===== config.mk =====
export PLATFORM = asap7
export DESIGN_NAME = cajero_atm_ctrl
export DESIGN_NICKNAME = d
export VERILOG_FILES = /design/src/rtl/cajero_atm_ctrl.sv
export SDC_FILE = /design/constraint.sdc
export NUM_CORES = 1
export LEC_CHECK = 0
export ABC_AREA = 1
export BUFFER_PORTS_ARGS = -buffer_cell BUFx2_ASAP7_75t_R
export CAP_MARGIN = 20
export CORE_ASPECT_RATIO = 2
export CORE_MARGIN = 1
export CORE_UTILIZATION = 30
export CORNER = TC
export CTS_CLUSTER_SIZE = 14
export DETAILED_ROUTE_END_ITERATION = 8
export SLEW_MARGIN = 10
export SYNTH_ARGS = -nofsm -noshare
export SYNTH_HDL_FRONTEND = slang
export SYNTH_SLANG_ARGS = --single-unit

===== constraint.sdc =====
# times in ps, capacitances in fF
create_clock -name clock -period 510 [get_ports clock]
set_clock_uncertainty 5 [all_clocks]
set_input_delay 0 -clock clock [delete_from_list [all_inputs] [get_ports clock]]
set_output_delay 0 -clock clock [all_outputs]
set_load 1 [all_outputs]

===== src/rtl/cajero_atm_ctrl.sv =====
// ATM controller: card session FSM with 4-digit PIN entry, attempt
// counting with warning/lockout, and deposit/withdrawal on a held balance.
module cajero_atm_ctrl #(
  parameter int               BAL_W        = 64,
  parameter logic [BAL_W-1:0] BALANCE_INIT = 64'd10000,
  parameter int               MAX_INTENTOS = 3
) (
  input  logic             clock,
  input  logic             reset,
  input  logic             TARGETA_RECIBIDA,
  input  logic [15:0]      PIN,
  input  logic [3:0]       DIGITO,
  input  logic             DIGITO_STB,
  input  logic             TIPO_TRANS,
  input  logic [31:0]      MONTO,
  input  logic             MONTO_STB,
  output logic [BAL_W-1:0] BALANCE,
  output logic             BALANCE_ACTUALIZADO,
  output logic             ENTREGAR_DINERO,
  output logic             PIN_INCORRECTO,
  output logic             ADVERTENCIA,
  output logic             BLOQUEO,
  output logic             FONDOS_INSUFICIENTES
);

  localparam int CNT_W = $clog2(MAX_INTENTOS + 1);
  localparam logic [CNT_W-1:0] MAX_CNT = CNT_W'(MAX_INTENTOS);
  localparam logic [CNT_W-1:0] ADV_CNT = CNT_W'(MAX_INTENTOS - 1);

  localparam logic [2:0] ST_ESPERA_TARJETA = 3'd0;
  localparam logic [2:0] ST_RECIBE_PIN     = 3'd1;
  localparam logic [2:0] ST_VERIFICA_PIN   = 3'd2;
  localparam logic [2:0] ST_ESPERA_MONTO   = 3'd3;
  localparam logic [2:0] ST_PROCESA        = 3'd4;
  localparam logic [2:0] ST_BLOQUEO        = 3'd5;

  logic [2:0]       state_r, state_s;
  logic [CNT_W-1:0] intentos_r, intentos_s, intentos_inc_s;
  logic [2:0]       digit_cnt_r, digit_cnt_s;
  logic [15:0]      shift_r, shift_s;
  logic             digito_prev_r, monto_prev_r;
  logic             digito_ev_s, monto_ev_s;
  logic [31:0]      monto_r, monto_s;
  logic             tipo_r, tipo_s;
  logic [BAL_W-1:0] balance_r, balance_s, monto_ext_s;
  logic [BAL_W:0]   sum_s;
  logic             bal_act_r, bal_act_s;
  logic             entregar_r, entregar_s;
  logic             pin_inc_r, pin_inc_s;
  logic             fondos_r, fondos_s;
  logic             adv_r, adv_s;
  logic             bloq_r, bloq_s;

  // A strobe counts once, on its rising edge; the carry bit flags deposit overflow.
  assign digito_ev_s    = DIGITO_STB & ~digito_prev_r;
  assign monto_ev_s     = MONTO_STB & ~monto_prev_r;
  assign intentos_inc_s = intentos_r + CNT_W'(1);
  assign monto_ext_s    = BAL_W'(monto_r);
  assign sum_s          = {1'b0, balance_r} + {1'b0, monto_ext_s};

  // Next-state, datapath and next-output computation for the session FSM.
  always_comb begin
    state_s     = state_r;
    intentos_s  = intentos_r;
    digit_cnt_s = digit_cnt_r;
    shift_s     = shift_r;
    monto_s     = monto_r;
    tipo_s      = tipo_r;
    balance_s   = balance_r;
    bal_act_s   = 1'b0;
    entregar_s  = 1'b0;
    pin_inc_s   = 1'b0;
    fondos_s    = 1'b0;
    case (state_r)
      ST_ESPERA_TARJETA: begin
        if (TARGETA_RECIBIDA) begin
          state_s     = ST_RECIBE_PIN;
          digit_cnt_s = 3'd0;
          shift_s     = 16'd0;
        end else begin
          state_s = ST_ESPERA_TARJETA;
        end
      end
      ST_RECIBE_PIN: begin
        // Card removal wins over a coincident digit strobe.
        if (!TARGETA_RECIBIDA) begin
          state_s     = ST_ESPERA_TARJETA;
          digit_cnt_s = 3'd0;
          shift_s     = 16'd0;
        end else if (digito_ev_s) begin
          shift_s     = {shift_r[11:0], DIGITO};
          digit_cnt_s = digit_cnt_r + 3'd1;
          if (digit_cnt_r == 3'd3) begin
            state_s = ST_VERIFICA_PIN;
          end else begin
            state_s = ST_RECIBE_PIN;
          end
        end else begin
          state_s = ST_RECIBE_PIN;
        end
      end
      ST_VERIFICA_PIN: begin
        if (shift_r == PIN) begin
          intentos_s = {CNT_W{1'b0}};
          state_s    = ST_ESPERA_MONTO;
        end else begin
          intentos_s = intentos_inc_s;
          pin_inc_s  = 1'b1;
          if (intentos_inc_s == MAX_CNT) begin
            state_s = ST_BLOQUEO;
          end else begin
            state_s = ST_ESPERA_TARJETA;
          end
        end
      end
      ST_ESPERA_MONTO: begin
        if (!TARGETA_RECIBIDA) begin
          state_s = ST_ESPERA_TARJETA;
        end else if (monto_ev_s) begin
          monto_s = MONTO;
          tipo_s  = TIPO_TRANS;
          state_s = ST_PROCESA;
        end else begin
          state_s = ST_ESPERA_MONTO;
        end
      end
      ST_PROCESA: begin
        state_s = ST_ESPERA_TARJETA;
        if (!tipo_r) begin
          bal_act_s = 1'b1;
          if (sum_s[BAL_W]) begin
            balance_s = {BAL_W{1'b1}};
          end else begin
            balance_s = sum_s[BAL_W-1:0];
          end
        end else if (monto_ext_s <= balance_r) begin
          balance_s  = balance_r - monto_ext_s;
          bal_act_s  = 1'b1;
          entregar_s = 1'b1;
        end else begin
          fondos_s = 1'b1;
        end
      end
      ST_BLOQUEO: begin
        state_s = ST_BLOQUEO;
      end
      default: begin
        state_s = ST_ESPERA_TARJETA;
      end
    endcase
    adv_s  = (intentos_s == ADV_CNT) && (state_s != ST_BLOQUEO);
    bloq_s = (state_s == ST_BLOQUEO);
  end

  // State, datapath and registered outputs with synchronous reset.
  always_ff @(posedge clock) begin
    if (reset) begin
      state_r       <= ST_ESPERA_TARJETA;
      intentos_r    <= {CNT_W{1'b0}};
      digit_cnt_r   <= 3'd0;
      shift_r       <= 16'd0;
      digito_prev_r <= 1'b0;
      monto_prev_r  <= 1'b0;
      monto_r       <= 32'd0;
      tipo_r        <= 1'b0;
      balance_r     <= BALANCE_INIT;
      bal_act_r     <= 1'b0;
      entregar_r    <= 1'b0;
      pin_inc_r     <= 1'b0;
      fondos_r      <= 1'b0;
      adv_r         <= 1'b0;
      bloq_r        <= 1'b0;
    end else begin
      state_r       <= state_s;
      intentos_r    <= intentos_s;
      digit_cnt_r   <= digit_cnt_s;
      shift_r       <= shift_s;
      digito_prev_r <= DIGITO_STB;
      monto_prev_r  <= MONTO_STB;
      monto_r       <= monto_s;
      tipo_r        <= tipo_s;
      balance_r     <= balance_s;
      bal_act_r     <= bal_act_s;
      entregar_r    <= entregar_s;
      pin_inc_r     <= pin_inc_s;
      fondos_r      <= fondos_s;
      adv_r         <= adv_s;
      bloq_r        <= bloq_s;
    end
  end

  assign BALANCE              = balance_r;
  assign BALANCE_ACTUALIZADO  = bal_act_r;
  assign ENTREGAR_DINERO      = entregar_r;
  assign PIN_INCORRECTO       = pin_inc_r;
  assign ADVERTENCIA          = adv_r;
  assign BLOQUEO              = bloq_r;
  assign FONDOS_INSUFICIENTES = fondos_r;

endmodule


==> results.json, run 1 <==
{
  "yosys_warnings": 1,
  "crit_path_start": "BALANCE[31]",
  "rsz0062_at_grt": "false",
  "clock.fmax_mhz": 2023,
  "cp_data_arrival_time_ps": 561,
  "timing.hold.ws_ps": 2.630,
  "setup_viol": 0,
  "min-delay-start": "MONTO[24]",
  "clockBufferDepth": 2,
  "clk_latency_ps": 93,
  "maxSlewViolCount": 0,
  "reg2reg_setup_slack_ps": 16,
  "crit_end": "BALANCE[21]",
  "fp.dieH_microns": 41.56,
  "num_rows": 146,
  "vias": 19730,
  "nets": 2549,
  "track_usage": 0.08992,
  "multi_input_area_sq_um": 171.9,
  "drt-initial-drc-count": 262,
  "status": "completed",
  "clock_sinks": 129,
  "syn_area_sq_um": 234.8,
  "drtAntennaViolNets": 0,
  "worstMarginPinSlew_ps": 212.1,
  "drv_cap": 0,
  "syn_nets": 2308,
  "htree_levels": 4,
  "synth.avg_cell_area_sq_um": 0.1044,
  "grt_max_degree": 55,
  "ys_ff_latch": 129,
  "cts_buffers": 17,
  "rr_worst_depth": 13,
  "ir_drop_mv": 2.248,
  "drt-total-wl_mm": 6.766,
  "critPathMaxFanout": 41,
  "end_kind": "flop",
  "postCtsSetupBuffers": 0,
  "wl_per_cell_microns": 2.422,
  "drc_errors": 0,
  "fin_util": 0.3446,
  "min_period_over_period": 0.9695,
  "grt_pass1_wl_mm": 9.937,
  "vias_per_cell": 7.060,
  "die_w_microns": 21.78,
  "finalSetupTns_ps": 0,
  "dr_wl_m4_microns": 593,
  "power_density_mw_per_mm2": 2879,
  "syn2layout_area_growth_pct": 14.07,
  "wl_m3_mm": 3.386,
  "port_buffers": 127,
  "min_path_type": "input pin to flop",
  "cellLeakagePower_nw": 297.7,
  "final_cell_count_no_fill": 2794,
  "syn_inst": 2248,
  "cp-start-kind": "flop",
  "dp_hpwl_mm": 5.684,
  "drive_gt1_frac": 0.2978,
  "routabilityCongestion": 0.6403,
  "relSlewSlack": 0.3372,
  "coreArea_sq_um": 777.0,
  "start_util": 0.3021,
  "wl_m2_mm": 2.639,
  "final.fill_count": 3887,
  "r2r_end": "BALANCE[21]",
  "reg2reg_from": "BALANCE[31]",
  "cp.required_ps": 576,
  "grt_pass1_vias": 17220,
  "path_clk_slew_ps": 13,
  "hold_viol": 0,
  "grt-ovfl-total": 0,
  "place_inst": 2618,
  "ios": 128,
  "regArea_sq_um": 37.66,
  "path_class": "flop to flop",
  "min_period_ps": 494.4,
  "cts_root_buffer": "BUFx8",
  "drt_first_pass_iters": 4,
  "cts_tree": "built",
  "ys_types": 35,
  "seq_area_frac_synth": 0.1602,
  "antenna_cells": 0,
  "design.die.area_sq_um": 905.2
}
## critical path, cell delays in order (launching register included)
cell and delay, ps:
DFFHQNx2 77, NAND2x2 36, NAND2x2 25, NOR2x2 27
AND2x4 28, INVx2 8, OAI21x1 18, AOI21x1 23
NAND3x1 34, NOR2x1 22, AOI21x1 39, BUFx10 47
OAI21x1 24, AOI21x1 17
## stage by stage
| step | total power [mW] | setup slack (ps) | cell area (sq um) |
|---|---|---|---|
| final | 0.7708 | 15.56 | 267.8 |
| after global routing | 0.7882 | 1.909 | 267.8 |
| after CTS | 0.7745 | 25.37 | 267.1 |
| after detailed placement | 0.3388 | 26.56 | 249.7 |
| after global placement | 0.3389 | 36.24 | 249.7 |
| after floorplan | 0.3287 | 59.75 | 234.8 |
## layout by cell type, fill, tap and decap left out, types with 4 or more instances in the layout
| cell | instances |
|---|---|
| BUFx6f | 8 |
| INVx1 | 393 |
| OR3x1 | 22 |
| BUFx3 | 33 |
| BUFx16f | 16 |
| XOR2x2 | 78 |
| BUFx10 | 4 |
| OR4x1 | 18 |
| AND2x2 | 157 |
| AND5x1 | 4 |
| NOR3x1 | 9 |
| OA21x2 | 43 |
| NOR2x2 | 14 |
| INVx3 | 7 |
| AO32x1 | 20 |
| XNOR2x2 | 35 |
| INVx2 | 10 |
| NAND3x1 | 30 |
| NAND2x2 | 14 |
| MAJx2 | 4 |
| NAND2x1 | 234 |
| AO21x1 | 77 |
| AOI21x1 | 240 |
| AND3x1 | 72 |
| AND4x1 | 27 |
| NOR2x1 | 254 |
| OA211x2 | 33 |
| BUFx2 | 272 |
| OAI21x1 | 223 |
| DFFHQNx1 | 127 |
## timing repair
| item | in CTS | in global routing |
|---|---|---|
| gates resized for setup | 0 | 4 |
| hold endpoints to repair | 60 | 7 |
| setup endpoints to repair | 0 | 19 |
| hold buffers | 137 | 7 |
## cell families after synthesis
logic type               synth area share
XOR/XNOR                          0.07720
buffers and inverters              0.1081
adder cells (fa/ha/maj)          0.003975
AND/OR/NAND/NOR                    0.3434
flip-flops                         0.1602
AO/OA/AOI/OAI                      0.3071
## cell type report
type                       count  share of cell area
multi-input combinational   1620              0.6419
clock inverter                12            0.006044
timing repair buffer         314             0.09044
sequential                   129              0.1406
tap                          292             0.03180
clock buffer                  20             0.02162
inverter                     407             0.06752
## how the worst min path moves through the flow
stage,end,slack (ps),cells after the start
after CTS,monto_r[1],0.6,7
after global placement,digito_prev_r,21,2
after detailed placement,digito_prev_r,21,2
after global routing,monto_r[24],0.6,7
after floorplan,digito_prev_r,2,1
final,monto_r[24],3,7
## cell usage after synthesis, drive strengths merged
cell type	instances	area, sq um
XNOR2	35	5.613
NAND3	31	4.972
AND2	158	13.88
OR3	22	1.925
OA211	33	3.849
DFFHQN	129	37.62
XOR2	78	12.51
AOI21	240	27.99
INV	407	18.02
MAJ	4	0.5249
AO21	77	6.736
OA21	43	4.389
AO32	20	2.333
FA	2	0.4082
NOR2	268	24.26
NOR3	9	1.443
OR4	18	1.837
AND4	27	2.756
OAI21	223	26.01
AOI22	3	0.4374
AOI211	2	0.3499
NAND2	248	22.51
OR2	3	0.2624
AND3	72	6.299
AND5	4	0.4666
BUF	92	7.348
## routing by layer
layer / global-route usage / part of all wire / vias to the layer above
M7: 0 / 0 / -
M6: 0 / 0 / 0
M5: 0.01790 / 0.022 / 0
M4: 0.02202 / 0.088 / 104
M3: 0.1870 / 0.50 / 1119
M2: 0.2075 / 0.39 / 10810
M1: - / - / 7692
## sequential cells by signal (all words and copies together), names as in the netlist, 2 cells and up
name	count
state_r	3
intentos_r	2
BALANCE	64
digit_cnt_r	3
shift_r	16
monto_r	32
## power by group
part           internal, mW  switching [mW]
combinational        0.0248          0.0191
clock                 0.254           0.170
sequential            0.302        0.000500
total                 0.581           0.190
Power figures use the tool's default switching activity.
==> inputs of run 2 (changes only) <==
Clock period 510 ps to 500 ps, I/O delays scaled along.
==> run 2 against run 1 <==
Cell count increased by 0.18%. Worst hold slack lost 1.7 ps. Design area rose by 0.62%. Via count is 0.39% lower. Combinational power about the same. Power is 6.5% higher. Largest cell class unchanged. Sequential share of layout area is 0.087 points lower. Die area unchanged. Worst setup slack lost 1.2 ps. Sequential power rose by 2%.
==> results.json, run 2 (same netlist as run 1, synthesis figures left out) <==
{
  "status": "completed",
  "htree_levels": 4,
  "hold_viol": 0,
  "final.fill_count": 3846,
  "power_density_mw_per_mm2": 3046,
  "maxSlewViolCount": 0,
  "drtAntennaViolNets": 0,
  "die_w_microns": 21.78,
  "clock.fmax_mhz": 2059,
  "cts_buffers": 17,
  "holdPathStages": 7,
  "rsz0062_at_grt": "false",
  "grt_pass1_wl_mm": 9.998,
  "final_common_cell": "INVx1",
  "grt_pass1_vias": 17410,
  "crit_top_cell": "AOI21x1",
  "clock_sinks": 129,
  "antenna_cells": 0,
  "r2r_end": "BALANCE[47]",
  "nets": 2554,
  "cp_slowest_cell": "DFFHQNx1",
  "dr_wl_m4_microns": 598,
  "min_period_ps": 485.6,
  "regArea_sq_um": 37.66,
  "mostFrequentLayoutCells": "INVx1, BUFx2, NOR2x1, AOI21x1, NAND2x1",
  "cp_cell_sequence": "INVx2, NAND2x2, NAND2x2, NOR2x2, AOI21x1, OAI21x1, AOI21x1, NAND3x1, NOR2x1, AOI21x1, BUFx6f, NAND2x2, BUFx6f, NOR2x1, AOI21x1",
  "design.die.area_sq_um": 905.2,
  "path_class": "flop to flop",
  "path_clk_slew_ps": 14,
  "fp.dieH_microns": 41.56,
  "grt-ovfl-total": 0,
  "routabilityCongestion": 0.6413,
  "cp.required_ps": 563,
  "timing.hold.ws_ps": 0.9277,
  "port_buffers": 127,
  "drive_gt1_frac": 0.2988,
  "end_kind": "flop",
  "clockBufferDepth": 2,
  "slowest_delay_ps": 65,
  "setup_viol": 0,
  "dp_hpwl_mm": 5.637,
  "drt-initial-drc-count": 318,
  "ir_drop_mv": 2.433,
  "ios": 128,
  "reg2reg_setup_slack_ps": 14,
  "coreArea_sq_um": 777.0,
  "num_rows": 146,
  "clk_latency_ps": 92,
  "worstMarginPinSlew_ps": 205.8,
  "relSlewSlack": 0.3568,
  "largest_reg_flops": 64,
  "min_period_over_period": 0.9712,
  "wl_m2_mm": 2.648,
  "grt_max_degree": 59,
  "min_path_type": "input pin to flop",
  "track_usage": 0.08982,
  "syn2layout_area_growth_pct": 14.78,
  "min_to": "monto_r[11]",
  "wl_per_cell_microns": 2.407,
  "reg2reg_from": "monto_r[31]",
  "drc_errors": 0,
  "finalSetupTns_ps": 0,
  "drv_cap": 0,
  "drt-total-wl_mm": 6.738,
  "critPathBufInv": 3,
  "cp-start-kind": "flop",
  "cellLeakagePower_nw": 300.7,
  "critPathMaxFanout": 17,
  "cts_root_buffer": "BUFx8",
  "vias": 19650,
  "vias_per_cell": 7.020,
  "start_util": 0.3021,
  "wl_m3_mm": 3.305,
  "cts_tree": "built",
  "cp_data_arrival_time_ps": 549,
  "min-delay-start": "MONTO[11]",
  "path_delay_family": "simple AND/OR/NAND/NOR gates",
  "rr_worst_depth": 15,
  "multi_input_area_sq_um": 171.8,
  "drt_first_pass_iters": 4
}
## run 2: how the worst max path moves through the flow
stage                            from           to  slack, ps  cells after the start
after floorplan            monto_r[1]  BALANCE[59]         50                     16
after global placement     monto_r[0]  BALANCE[55]         33                     15
after detailed placement  BALANCE[31]  BALANCE[27]         26                     13
after CTS                 BALANCE[31]  BALANCE[39]         14                     14
after global routing      BALANCE[27]  BALANCE[47]          3                     15
final                     monto_r[31]  BALANCE[47]         14                     15
## run 2: through the flow
stage / utilization / instance area (sq um) / power, mW / instances / worst slack, ps
CTS: 0.3454 / 268.4 / 0.8257 / 2789 / 13.93
finish: 0.3468 / 269.4 / 0.8208 / 2799 / 14.39
global route: 0.3468 / 269.4 / 0.8386 / 2799 / 3.402
floorplan: - / 234.8 / 0.3353 / 2248 / 49.75
detailed placement: 0.3213 / 249.7 / 0.3455 / 2620 / 25.89
global placement: 0.3213 / 249.7 / 0.3455 / 2620 / 32.69
## run 2: repair_timing
action	4_1_cts	5_1_grt
endpoints found under the setup margin	0	7
resized for setup	0	6
setup buffers	0	6
hold endpoints to repair	63	3
hold buffers	137	3
## run 2: worst register-to-register path, delay by kind of cell (launching register included)
family	cells	stage delay, ps
AND/OR/NAND/NOR	7	200
AO/OA/AOI/OAI	5	115
flip-flops	1	65
buffers and inverters	3	82
## run 2: power breakdown
| part | internal (mW) | switching [mW] | total (mW) |
|---|---|---|---|
| clock | 0.290 | 0.178 | 0.468 |
| combinational | 0.0245 | 0.0193 | 0.0441 |
| sequential | 0.308 | 0.000508 | 0.309 |
## run 2: area by class of cell
| type | instances | share of cell area |
|---|---|---|
| Inverter | 407 | 0.06721 |
| Clock inverter | 12 | 0.008658 |
| Sequential cell | 129 | 0.1398 |
| Tap cell | 292 | 0.03160 |
| Multi-Input combinational cell | 1620 | 0.6375 |
| Timing Repair Buffer | 319 | 0.09156 |
| Clock buffer | 20 | 0.02370 |
## run 2: per-layer routing
layer  share of wire  GRT usage  up-vias
M3              0.49     0.1834     1125
M7           0.00059          0        -
M5             0.027    0.02064        2
M4             0.089    0.02155      106
M1                 -          -     7703
M2              0.39     0.2093    10710
M6                 0          0        2
==> inputs of run 3 (changes only) <==
Settings changed: MAX_ROUTING_LAYER set to M5.
==> run 3 against run 2 <==
Non-clock buffer count decreased by 13. Worst setup slack improved by 1.6 ps. Sequential share of layout area about the same. Power about the same. Critical path depth decreased by 2. Combinational power increased by 2%. Global-route usage increased by 2.7 points. Count of clock-buffer cells in the layout decreased by 2. Core utilization decreased by 0.068 points. Cell count decreased by 0.46%. Fmax increased by 0.33%. Via count decreased by 1.2%. Largest cell class unchanged. Highest routed layer is now M5.
==> results.json, run 3 (same netlist as run 1, synthesis figures left out) <==
{
  "status": "completed",
  "drive_gt1_frac": 0.2947,
  "r2r_end": "BALANCE[38]",
  "worstMarginPinSlew_ps": 281.2,
  "rr_worst_depth": 13,
  "cp.required_ps": 560,
  "grt_pass1_wl_mm": 9.920,
  "cts_tree": "built",
  "start_util": 0.3021,
  "clock.fmax_mhz": 2066,
  "drv_cap": 0,
  "dr_wl_m4_microns": 558,
  "cp-start-kind": "flop",
  "hold_viol": 0,
  "fp.dieH_microns": 41.56,
  "drt_first_pass_iters": 4,
  "grt_max_degree": 71,
  "min_period_ps": 484.0,
  "htree_levels": 4,
  "end_kind": "flop",
  "wl_m3_mm": 3.244,
  "drt-total-wl_mm": 6.703,
  "slowest_delay_ps": 77,
  "clock_sinks": 129,
  "wl_per_cell_microns": 2.406,
  "routabilityCongestion": 0.7247,
  "grt-ovfl-total": 0,
  "min_to": "monto_r[5]",
  "clk_latency_ps": 85,
  "cts_buffers": 17,
  "relSlewSlack": 0.1213,
  "cts_root_buffer": "BUFx8",
  "min-delay-start": "MONTO[5]",
  "postCtsSetupBuffers": 0,
  "ios": 128,
  "finalSetupTns_ps": 0,
  "fin_util": 0.3461,
  "crit_top_cell": "AOI21x1",
  "largest_reg_flops": 64,
  "reg2reg_setup_slack_ps": 16,
  "wl_m2_mm": 2.661,
  "vias": 19410,
  "holdPathStages": 7,
  "port_buffers": 127,
  "die_w_microns": 21.78,
  "min_period_over_period": 0.9680,
  "num_rows": 146,
  "final_area_sq_um": 268.9,
  "cp_data_arrival_time_ps": 544,
  "path_clk_slew_ps": 15,
  "path_class": "flop to flop",
  "dp_hpwl_mm": 5.615,
  "reg2reg_from": "BALANCE[31]",
  "cellLeakagePower_nw": 297.8,
  "maxSlewViolCount": 0,
  "coreArea_sq_um": 777.0,
  "drt-initial-drc-count": 264,
  "clockBufferDepth": 2,
  "critPathBufInv": 2,
  "cp_slowest_cell": "DFFHQNx1",
  "mostFrequentLayoutCells": "INVx1, BUFx2, NOR2x1, AOI21x1, NAND2x1",
  "min_path_type": "input pin to flop",
  "power_density_mw_per_mm2": 3050,
  "crit_path_start": "BALANCE[31]",
  "dpl-instance-area_sq_um": 249.1,
  "antenna_cells": 0,
  "vias_per_cell": 6.966,
  "drtAntennaViolNets": 0,
  "nets": 2541,
  "track_usage": 0.1164,
  "rsz0062_at_grt": "true",
  "design.die.area_sq_um": 905.2,
  "fin_total_pwr_uw": 820.2,
  "ir_drop_mv": 2.532,
  "syn2layout_area_growth_pct": 14.55,
  "grt_pass1_vias": 17350,
  "final_common_cell": "INVx1",
  "path_delay_family": "simple AND/OR/NAND/NOR gates",
  "critPathMaxFanout": 39,
  "setup_viol": 0,
  "drc_errors": 0,
  "cp_cell_sequence": "NAND2x2, NAND2x2, NOR2x2, AND2x4, INVx2, OAI21x1, AOI21x1, NAND3x1, NOR2x1, AOI21x1, BUFx6f, OAI21x1, AOI21x1"
}
run 3: what timing repair did:
action | in CTS | in global routing
endpoints found under the hold margin | 61 | 1
resized for setup | 0 | 1
hold buffers | 138 | 1
endpoints found under the setup margin | 0 | 2
run 3: worst reg2reg max path, stage by stage (launching register included):
cell and delay, ps:
DFFHQNx1 77, NAND2x2 41, NAND2x2 26, NOR2x2 29, AND2x4 30, INVx2 9, OAI21x1 18, AOI21x1 22
NAND3x1 33, NOR2x1 22, AOI21x1 39, BUFx6f 57, OAI21x1 41, AOI21x1 17
run 3: cell type report:
type                    count  area [sq um]
clock buffers              18         5.745
multi-input cells        1620         171.8
flip-flops and latches    129         37.65
repair buffers            306         23.71
well taps                 292         8.515
fillers                  3896         508.1
inverters                 407         18.09
clock inverters            14         3.441
run 3: stage by stage:
stage	hold slack [ps]	setup WS (ps)	std cells
after CTS	0.3022	15.94	2784
after floorplan	2.035	49.75	2248
after global placement	20.95	30.72	2614
after global routing	3.126	-2.868	2786
final	7.732	16.00	2786
after detailed placement	20.43	22.51	2614
run 3: report_power, final:
part | switching, mW | internal, mW
sequential | 0.000509 | 0.308
combinational | 0.0194 | 0.0253
clock | 0.196 | 0.271
total | 0.216 | 0.604
run 3: routing by layer:
layer / share of wire / track usage / vias up
M1: - / - / 7677
M2: 0.40 / 0.2075 / 10570
M3: 0.48 / 0.1801 / 1043
M4: 0.083 / 0.02134 / 117
M5: 0.036 / 0.02566 / 0
M6: 0 / - / 0
M7: 0 / - / -
run 3: worst max-delay path by stage:
stage,slack (ps),cells past startpoint,end
2_1_floorplan,50,16,BALANCE[59]
3_3_place_gp,31,16,BALANCE[37]
3_5_place_dp,23,15,BALANCE[29]
4_1_cts,16,16,BALANCE[48]
5_1_grt,-3,16,BALANCE[21]
6_report,16,13,BALANCE[38]
